`src/rtl/control_sequencer.sv`:
```
// rtl/control_sequencer.sv - fetch/decode/execute/writeback sequencer for the Aeolus 4-bit datapath
// Owns PC, IR and the Z/V flags; every output is decoded from state and IR.
module control_sequencer #(
  parameter int PC_W     = 4,
  parameter int RESET_PC = 0
) (
  input  logic            clk,
  input  logic            reset,
  input  logic [7:0]      instr_in,
  input  logic            alu_zero,
  input  logic            alu_overflow,
  output logic [PC_W-1:0] pc_out,
  output logic            fetch_en,
  output logic [8:0]      alu_op,
  output logic [3:0]      imm_out,
  output logic            imm_sel,
  output logic            acc_we,
  output logic            halted
);

  localparam logic [2:0] ST_FETCH     = 3'd0;
  localparam logic [2:0] ST_DECODE    = 3'd1;
  localparam logic [2:0] ST_EXECUTE   = 3'd2;
  localparam logic [2:0] ST_WRITEBACK = 3'd3;
  localparam logic [2:0] ST_HALT      = 3'd4;

  localparam logic [3:0] OP_LDI = 4'hA;
  localparam logic [3:0] OP_JMP = 4'hB;
  localparam logic [3:0] OP_JZ  = 4'hC;
  localparam logic [3:0] OP_JV  = 4'hD;
  localparam logic [3:0] OP_HLT = 4'hF;

  localparam logic [PC_W-1:0] PC_RST = PC_W'(RESET_PC);

  logic [2:0]      state_q, state_d;
  logic [PC_W-1:0] pc_q, pc_d;
  logic [7:0]      ir_q, ir_d;
  logic            z_q, z_d;
  logic            v_q, v_d;

  logic [3:0] opcode;
  logic       is_alu;
  logic       is_ldi;
  logic       take_jump;
  logic [8:0] alu_onehot;

  assign opcode = ir_q[7:4];

  always_comb begin
    is_alu     = (opcode >= 4'h1) && (opcode <= 4'h9);
    is_ldi     = (opcode == OP_LDI);
    // Jumps see the flags left by the last flag-writing instruction, not their own WRITEBACK.
    take_jump  = (opcode == OP_JMP) ||
                 ((opcode == OP_JZ) && z_q) ||
                 ((opcode == OP_JV) && v_q);
    alu_onehot = '0;
    if (is_alu) begin
      alu_onehot = 9'd1 << (opcode - 4'd1);
    end
  end

  always_comb begin
    state_d = state_q;
    pc_d    = pc_q;
    ir_d    = ir_q;
    z_d     = z_q;
    v_d     = v_q;
    case (state_q)
      ST_FETCH: begin
        state_d = ST_DECODE;
      end
      ST_DECODE: begin
        ir_d    = instr_in;
        state_d = ST_EXECUTE;
      end
      ST_EXECUTE: begin
        state_d = (opcode == OP_HLT) ? ST_HALT : ST_WRITEBACK;
      end
      ST_WRITEBACK: begin
        state_d = ST_FETCH;
        if (is_alu) begin
          z_d = alu_zero;
          v_d = alu_overflow;
        end else if (is_ldi) begin
          z_d = (ir_q[3:0] == 4'h0);
          v_d = 1'b0;
        end
        pc_d = take_jump ? PC_W'(ir_q[3:0]) : pc_q + PC_W'(1);
      end
      ST_HALT: begin
        state_d = ST_HALT;
      end
      default: begin
        state_d = ST_FETCH;
      end
    endcase
  end

  always_ff @(posedge clk or negedge reset) begin
    if (!reset) begin
      state_q <= ST_FETCH;
      pc_q    <= PC_RST;
      ir_q    <= 8'h00;
      z_q     <= 1'b0;
      v_q     <= 1'b0;
    end else begin
      state_q <= state_d;
      pc_q    <= pc_d;
      ir_q    <= ir_d;
      z_q     <= z_d;
      v_q     <= v_d;
    end
  end

  assign pc_out   = pc_q;
  assign imm_out  = ir_q[3:0];
  assign fetch_en = (state_q == ST_FETCH);
  assign alu_op   = (state_q == ST_EXECUTE) ? alu_onehot : 9'h000;
  assign acc_we   = (state_q == ST_WRITEBACK) && (is_alu || is_ldi);
  assign imm_sel  = (state_q == ST_WRITEBACK) && is_ldi;
  assign halted   = (state_q == ST_HALT);

endmodule

```
`config.mk`:
```
export PLATFORM = ihp-sg13g2
export DESIGN_NAME = control_sequencer
export DESIGN_NICKNAME = d
export VERILOG_FILES = /design/src/rtl/control_sequencer.sv
export SDC_FILE = /design/constraint.sdc
export NUM_CORES = 1
export LEC_CHECK = 0
export BUFFER_PORTS_ARGS = -buffer_cell sg13g2_buf_2
export CAP_MARGIN = 30
export CELL_PAD_IN_SITES_DETAIL_PLACEMENT = 0
export CELL_PAD_IN_SITES_GLOBAL_PLACEMENT = 1
export CORE_MARGIN = 35
export CORE_UTILIZATION = 36
export DETAILED_ROUTE_END_ITERATION = 10
export GPL_ROUTABILITY_DRIVEN = 0
export PLACE_DENSITY = 0.83
export SKIP_LAST_GASP = 1
export SLEW_MARGIN = 30
export SYNTH_ARGS = -nofsm -noshare
export SYNTH_HDL_FRONTEND = slang
export SYNTH_SLANG_ARGS = --single-unit
export TNS_END_PERCENT = 10
```
`constraint.sdc`:
```
create_clock -name clk -period 1 [get_ports clk]
set_input_delay 0.15 -clock clk [delete_from_list [all_inputs] [get_ports clk]]
set_output_delay 0.15 -clock clk [all_outputs]
set_load 0.005 [all_outputs]
```
; ---- After elaboration in Yosys (flattened, before gate mapping)
; Index checks and enable logic that the tools add are counted.
[op_classes]
addsub = 2
magnitude_cmp = 2
eq_ne = 9
shift = 1
mux = 9
reduce_logical = 12
[op_table]
columns = op, n
row1 = 4-bit equality test (second input constant), 5
row2 = 9-bit 2-to-1 mux, 2
row3 = 3-bit one-hot mux with 4 select lines, 1
row4 = 1-bit by 4-bit << shifter with 9-bit output (first input constant), 1
row5 = 3-bit by 2-bit equality test with 1-bit output (second input constant), 2
row6 = 1-bit logical AND, 5
row7 = 4-bit by 1-bit adder with 4-bit output (second input constant), 1
row8 = 4-bit by 1-bit greater-or-equal comparator with 1-bit output (second input constant), 1
row9 = 4-bit <= comparator (second input constant), 1
row10 = 4-bit zero test, 1
row11 = 1-bit 2-to-1 mux, 4
row12 = 4-bit 2-to-1 mux, 1
row13 = 4-bit by 1-bit subtractor with 4-bit output (second input constant), 1
row14 = 3-bit by 1-bit equality test with 1-bit output (second input constant), 1
row15 = 3-bit equality test (second input constant), 1
row16 = 3-bit zero test, 1
row17 = 1-bit logical OR, 3
row18 = 3-bit 2-to-1 mux, 1
row19 = 2-bit AND reduction, 1
row20 = 2-bit nonzero test, 1
[totals]
register_bits = 17
inputBits = 12
output_inout_bits = 21
word_cells = 40

; ---- Depth between registers and ports, before layout
; Gate-level depths: netlist of the first run.
[logic_depth]
depth_word = 5
ltp_mapped = 6
ltp_nobuf = 4

; ---- Worst setup path before layout of the first run
; Ideal clock, no wire load.
[synth_timing]
path_type = flip-flop to flip-flop
from = reg state_q[1]
to = reg pc_q[3], in the netlist pc_out[3]
setup_time_ns = 0.116
arrival_time_ns = 0.796
required_ns = 0.884
setup_slack_ns = 0.088
path_stages_with_launch = 6
path_buffers = 1
period_less_slack_ns = 0.912
cell_sequence = dfrbpq_1 nand3b_1 buf_4 or3_1 a221oi_1 or3_1
[synth_between]
elab_chain_cells = 1
[synth_lines]
columns = item, line_no
row1 = start: declaration, 35  ; logic [2:0] state_q, state_d;
row2 = start signal: assignment, 107  ; state_q <= state_d;
row3 = 3-bit by 2-bit equality test with 1-bit output, 68  ; case (state_q)
row4 = end signal: assignment, 108  ; pc_q <= pc_d;
row5 = end: declaration, 36  ; logic [PC_W-1:0] pc_q, pc_d;
; No other way between the ends.
; A chain may end at the register's enable or synchronous reset.

; ---- Worst setup path after layout of the first run
[layout_timing]
from = reg state_q[0]
to = out alu_op[6]
[layout_between]
elab_chain_cells = 2
[layout_lines]
columns = item, line_no
row1 = 3-bit by 2-bit equality test with 1-bit output, 118  ; assign alu_op = (state_q == ST_EXECUTE) ? alu_onehot : 9'h000;
row2 = 9-bit 2-to-1 mux, 118
row3 = end: declaration, 14  ; output logic [8:0] alu_op,
; No other way between the ends.

==> flow_metrics.env, run 1 <==
export IMPL_cts_tree="done"
export IMPL_cts_sinks=17
export IMPL_insertion_delay_ns=0.18
export IMPL_core_rowCount=18
export IMPL_antenna_left=0
export IMPL_power_leakage_uw=0.167
export IMPL_end_kind="output port"
export IMPL_period_share=1.06
export IMPL_max_vdd_ir_drop_v=0.0444
export IMPL_synth_seq_area_share=0.439
export IMPL_maxSlewHeadroom=0.913
export IMPL_max_cap_violations=0
export IMPL_routed_via_density=5.69
export IMPL_crit_path_max_fanout=3
export IMPL_required_ns=0.85
export IMPL_htreeDepth=2
export IMPL_cts_root_buf="buf_4"
export IMPL_place_inst=166
export IMPL_dieArea_um2=20300
export IMPL_first_iter_violations=66
export IMPL_postPlaceCellArea_um2=2230
export IMPL_setup_viol=10
export IMPL_slew_viol_final=0
export IMPL_grt_pass1_wl_mm=6.78
export IMPL_grt_util_all_layers=0.0305
export IMPL_final_setup_skew_ns=0.00322
export IMPL_n_tap_cell=0
export IMPL_syn_to_final_growth_pct=28.2
export IMPL_yosys_warnings=1
export IMPL_dp_hpwl_mm=3.72
export IMPL_swShare=0.318
export IMPL_critPathArrivalTime_ns=0.91
export IMPL_synth_area_um2=1900
export IMPL_antenna_found_initial=0
export IMPL_seqPwrFrac=0.447
export IMPL_vias=1035
export IMPL_die_w_um=143
export IMPL_path_clk_slew_ns=0.04
export IMPL_power_density_nw_per_um2=1380
export IMPL_finalWirelength_mm=4.55
export IMPL_startpoint_type="flop"
export IMPL_violations="negative setup slack"
export IMPL_ys_top_cells_by_area="dfrbpq_1 44%, nor2_1 5.0%, nand2_1 4.6%, nor4_1 4.6%, o21ai_1 4.3%"
export IMPL_ios=33
export IMPL_hold_depth=3
export IMPL_cts_buffers=5
export IMPL_r2r_start="ir_q[4]"
export IMPL_worstReg2RegEnd="pc_out[3]"
export IMPL_stdcell_count=182
export IMPL_hold_end="ir_q[3]"
export IMPL_design_core_area_um2=4930
export IMPL_avgSynthCellArea_um2=15.3
export IMPL_ys_ff_latch=17
export IMPL_syn_inst=124
export IMPL_rsz0062_at_grt="yes"
export IMPL_p_sw_uw=1070
export IMPL_syn_nets=136
export IMPL_drcViolationCount=0
export IMPL_period_needed_ns=1.06
export IMPL_synth_largest_area_cell="dfrbpq_1"
export IMPL_min_from="instr_in[3]"
export IMPL_diodes=0
export IMPL_first_pass_iters=4
export IMPL_final_nets=193
export IMPL_fmax_mhz=947
export IMPL_overflow=0
export IMPL_grt_pass1_vias=1048
export IMPL_combPwrFrac=0.450
export IMPL_clock_path_buffers=2
export IMPL_routedWlPerCell_um=25.0
export IMPL_port_buffers=32
export IMPL_worstRegToRegCells=5
export IMPL_die_h_um=143
export IMPL_hold_viol_final=0
export IMPL_synth_ff_type="dfrbpq_1"
export IMPL_drive_above_1_share=0.308
export IMPL_fin_area_um2=2430
export IMPL_hold_path_class="input port to flop"
export IMPL_synth_top_area_frac=0.439
export IMPL_fin_ws_ns=-0.0565
export IMPL_reg2reg_slack_ns=-0.02
export IMPL_worst_pin_slew_ns=0.218
export IMPL_outcome="complete, but fails checks"
export IMPL_critPathKind="flop to output port"
export IMPL_start_util=0.385
export IMPL_internal_power_uw=2290
export IMPL_grt_max_degree=9
export IMPL_power_uw=3360
export IMPL_synth_distinct_cells=27
export IMPL_fillers=311
export IMPL_p_clk_frac=0.103
export IMPL_drv_fanout=0
worst max path at each step:
stage / start / endpoint / slack [ns] / cells after the start
after floorplan: state_q[1] / pc_out[3] / 0.09 / 5
after global placement: state_q[2] / pc_out[3] / 0.07 / 4
after detailed placement: state_q[2] / pc_out[0] / 0.02 / 6
after CTS: ir_q[4] / acc_we / -0.06 / 4
after global routing: ir_q[4] / acc_we / -0.11 / 4
final: state_q[0] / alu_op[6] / -0.06 / 5
registers in the layout, indices dropped and copies added (netlist names):
name	count
ir_q	8
pc_out	4
state_q	3
v_q	1
z_q	1
synth_stat cells (4+ instances only):
cell type	instances
nor2_1	13
mux2_1	4
inv_1	9
nand2b_1	5
buf_1	4
o21ai_1	9
and2_1	4
a221oi_1	4
nand2_1	12
dfrbpq_1	17
nor4_1	8
nor3_1	6
metrics by stage:
step / hold WS (ns) / setup WS [ns] / util / TNS, ns
final: 0.128 / -0.0565 / 0.493 / -0.285
after global routing: 0.131 / -0.113 / 0.493 / -1.26
after CTS: 0.124 / -0.0617 / 0.492 / -0.332
after detailed placement: 0.292 / 0.0224 / 0.452 / 0
after global placement: 0.283 / 0.0711 / 0.452 / 0
after floorplan: 0.246 / 0.0882 / - / 0
routing by layer:
metal / track usage / vias up / wire (um)
Metal4: 0 / 0 / 118
Metal1: - / 556 / -
Metal2: 0.0834 / 455 / 2740
Metal5: 0 / - / 0
Metal3: 0.0429 / 24 / 1690
placed cells by master (no fill, tap or decap), drive strengths merged, types with 3 or more instances in the layout:
| master | netlist | layout |
|---|---|---|
| inv | 9 | 12 |
| nand2b | 5 | 5 |
| mux2 | 4 | 4 |
| a221oi | 4 | 4 |
| buf | 11 | 66 |
| nor3 | 8 | 8 |
| nand2 | 12 | 12 |
| and2 | 4 | 4 |
| nor2b | 3 | 3 |
| nor2 | 13 | 13 |
| dfrbpq | 17 | 17 |
| o21ai | 9 | 9 |
| nor4 | 8 | 8 |
worst max-delay path, cell delays in order, from the launching register on:
cell and delay [ns]:
dfrbpq_1 0.20, nor2_2 0.09, nand4_1 0.15, buf_2 0.12, nor2_1 0.07, buf_2 0.09
cells by family after synthesis:
family          after synthesis  share of synthesized area
simple gates                 66                      0.327
mux                           4                     0.0382
buf+inv                      20                     0.0985
compound gates               17                     0.0975
flops                        17                      0.439
cell type report:
cell class                 count  area, um2  area share
clock inverter                 3       16.3     0.00671
timing repair buffer          61        562       0.231
multi-input combinational     87        893       0.367
inverter                       9       50.8      0.0209
clock buffer                   5       72.6      0.0298
sequential                    17        838       0.345
power by group through the flow:
stage / logic, uW / clock network [uW] / registers, uW
final: 1510 / 345 / 1500
after CTS: 1520 / 353 / 1500
after global placement: 1310 / 0 / 1500
after global routing: 1670 / 373 / 1530
after floorplan: 959 / 0 / 1480
after detailed placement: 1340 / 0 / 1500
timing repair:
item | CTS | global route
resized for setup | 12 | 0
setup buffers | 7 | 1
endpoints found under the setup margin | 13 | 20
pin swaps | 3 | 1
hold buffers | 0 | 0
Note: power is estimated with default switching activity, not from simulation.
==> inputs of run 2 (changes only) <==
- MAX_ROUTING_LAYER: default -> Metal4
==> flow_metrics.env, run 2 (same netlist as run 1, synthesis figures left out) <==
export IMPL_outcome="complete, but fails checks"
export IMPL_violations="negative setup slack"
export IMPL_cts_tree="done"
export IMPL_slew_viol_final=0
export IMPL_setup_viol=9
export IMPL_cts_root_buf="buf_4"
export IMPL_path_clk_slew_ns=0.04
export IMPL_drv_fanout=0
export IMPL_cpMostUsedCell="buf_2"
export IMPL_hold_end="ir_q[3]"
export IMPL_antenna_left=0
export IMPL_vias=1015
export IMPL_ctsHoldBuffers=0
export IMPL_crit_path_max_fanout=3
export IMPL_worst_pin_slew_ns=0.218
export IMPL_fin_ws_ns=-0.0677
export IMPL_diodes=0
export IMPL_worstRegToRegCells=5
export IMPL_first_iter_violations=81
export IMPL_final_common_cell="buf_2"
export IMPL_top_register="ir_q"
export IMPL_final_cell_mix="36 x buf_2, 20 x buf_1, 14 x dfrbpq_1"
export IMPL_period_needed_ns=1.07
export IMPL_stdcell_count=182
export IMPL_fmax_mhz=937
export IMPL_hold_depth=3
export IMPL_ios=33
export IMPL_multi_input_area_um2=893
export IMPL_dp_hpwl_mm=3.72
export IMPL_hold_path_class="input port to flop"
export IMPL_core_rowCount=18
export IMPL_final_setup_skew_ns=0.00363
export IMPL_power_uw=3360
export IMPL_drcViolationCount=0
export IMPL_start_util=0.385
export IMPL_die_w_um=143
export IMPL_hold_viol_final=0
export IMPL_rsz0062_at_grt="yes"
export IMPL_first_pass_iters=4
export IMPL_power_density_nw_per_um2=1380
export IMPL_min_from="instr_in[3]"
export IMPL_n_tap_cell=0
export IMPL_max_cap_violations=0
export IMPL_startpoint_type="flop"
export IMPL_routed_via_density=5.58
export IMPL_required_ns=0.85
export IMPL_design_core_area_um2=4930
export IMPL_reg2reg_slack_ns=-0.03
export IMPL_dieArea_um2=20300
export IMPL_finalWirelength_mm=4.55
export IMPL_power_leakage_uw=0.167
export IMPL_dpl_worst_slack_ns=0.0224
export IMPL_antenna_found_initial=0
export IMPL_crit_family="simple AND/OR/NAND/NOR gates"
export IMPL_htreeDepth=2
export IMPL_cts_sinks=17
export IMPL_port_buffers=32
export IMPL_syn_to_final_growth_pct=28.2
export IMPL_end_kind="output port"
export IMPL_critPathArrivalTime_ns=0.92
export IMPL_drive_above_1_share=0.308
export IMPL_grt_max_degree=9
export IMPL_seq_area_um2=838
export IMPL_fillers=311
export IMPL_r2r_start="state_q[2]"
export IMPL_die_h_um=143
export IMPL_grt_pass1_wl_mm=6.81
export IMPL_final_nets=193
export IMPL_overflow=0
export IMPL_insertion_delay_ns=0.18
export IMPL_cpPeakStageDelay_ns=0.20
export IMPL_grt_util_all_layers=0.0422
export IMPL_grt_pass1_vias=1056
export IMPL_fin_tns_setup_ns=-0.300
export IMPL_cts_buffers=5
export IMPL_worstReg2RegEnd="pc_out[3]"
export IMPL_clock_path_buffers=2
export IMPL_final_util=0.493
export IMPL_period_share=1.07
export IMPL_place_inst=166
export IMPL_timing_critical_path_buf_inv=2
export IMPL_critPathKind="flop to output port"
export IMPL_max_vdd_ir_drop_v=0.0445
export IMPL_path_cells="nor2_2 > nand4_1 > buf_2 > nor2_1 > buf_2"
export IMPL_maxSlewHeadroom=0.913
export IMPL_largest_register_ffs=8
export IMPL_slowest_stage="dfrbpq_1"
export IMPL_routedWlPerCell_um=25.0
run 2: cell counts in the layout (fill, tap and decap cells not counted):
No cell type changed its count.
run 2: layout make-up:
type / instances / share of cell area
Inverter: 9 / 0.0209
Sequential cell: 17 / 0.345
Timing Repair Buffer: 61 / 0.231
Multi-Input combinational cell: 87 / 0.367
Clock inverter: 3 / 0.00671
Clock buffer: 5 / 0.0298
run 2: per-stage QoR:
step | hold WS [ns] | cell area (um2)
2_1_floorplan | 0.246 | 1900
4_1_cts | 0.124 | 2430
6_report | 0.127 | 2430
5_1_grt | 0.131 | 2430
3_3_place_gp | 0.283 | 2230
3_5_place_dp | 0.292 | 2230
run 2: worst min-delay path: stages:
cell and delay [ns]:
buf_2 0.06, nand2_1 0.03, o21ai_1 0.04
run 2: worst max-delay path by stage:
stage	from	endpoint	cells after the start
6_report	state_q[0]	alu_op[6]	5
3_5_place_dp	state_q[2]	pc_out[0]	6
2_1_floorplan	state_q[1]	pc_out[3]	5
3_3_place_gp	state_q[2]	pc_out[3]	4
5_1_grt	ir_q[4]	acc_we	4
4_1_cts	ir_q[4]	acc_we	4
run 2: power by group:
part	total (uW)	internal, uW	switching [uW]
sequential	1500	1340	162
clock	348	192	156
combinational	1510	758	752
total	3360	2290	1070
run 2: layer usage:
layer   vias to the layer above  track usage  wire length (um)
Metal1                      555            -                 -
Metal4                        0            0               146
Metal5                        -            -                 0
Metal3                       30       0.0427              1660
Metal2                      430       0.0836              2740
run 2: timing repair:
action | 4_1_cts | 5_1_grt
pin swaps | 3 | 1
resized for setup | 12 | 0
setup endpoints to repair | 13 | 20
setup buffers | 7 | 1
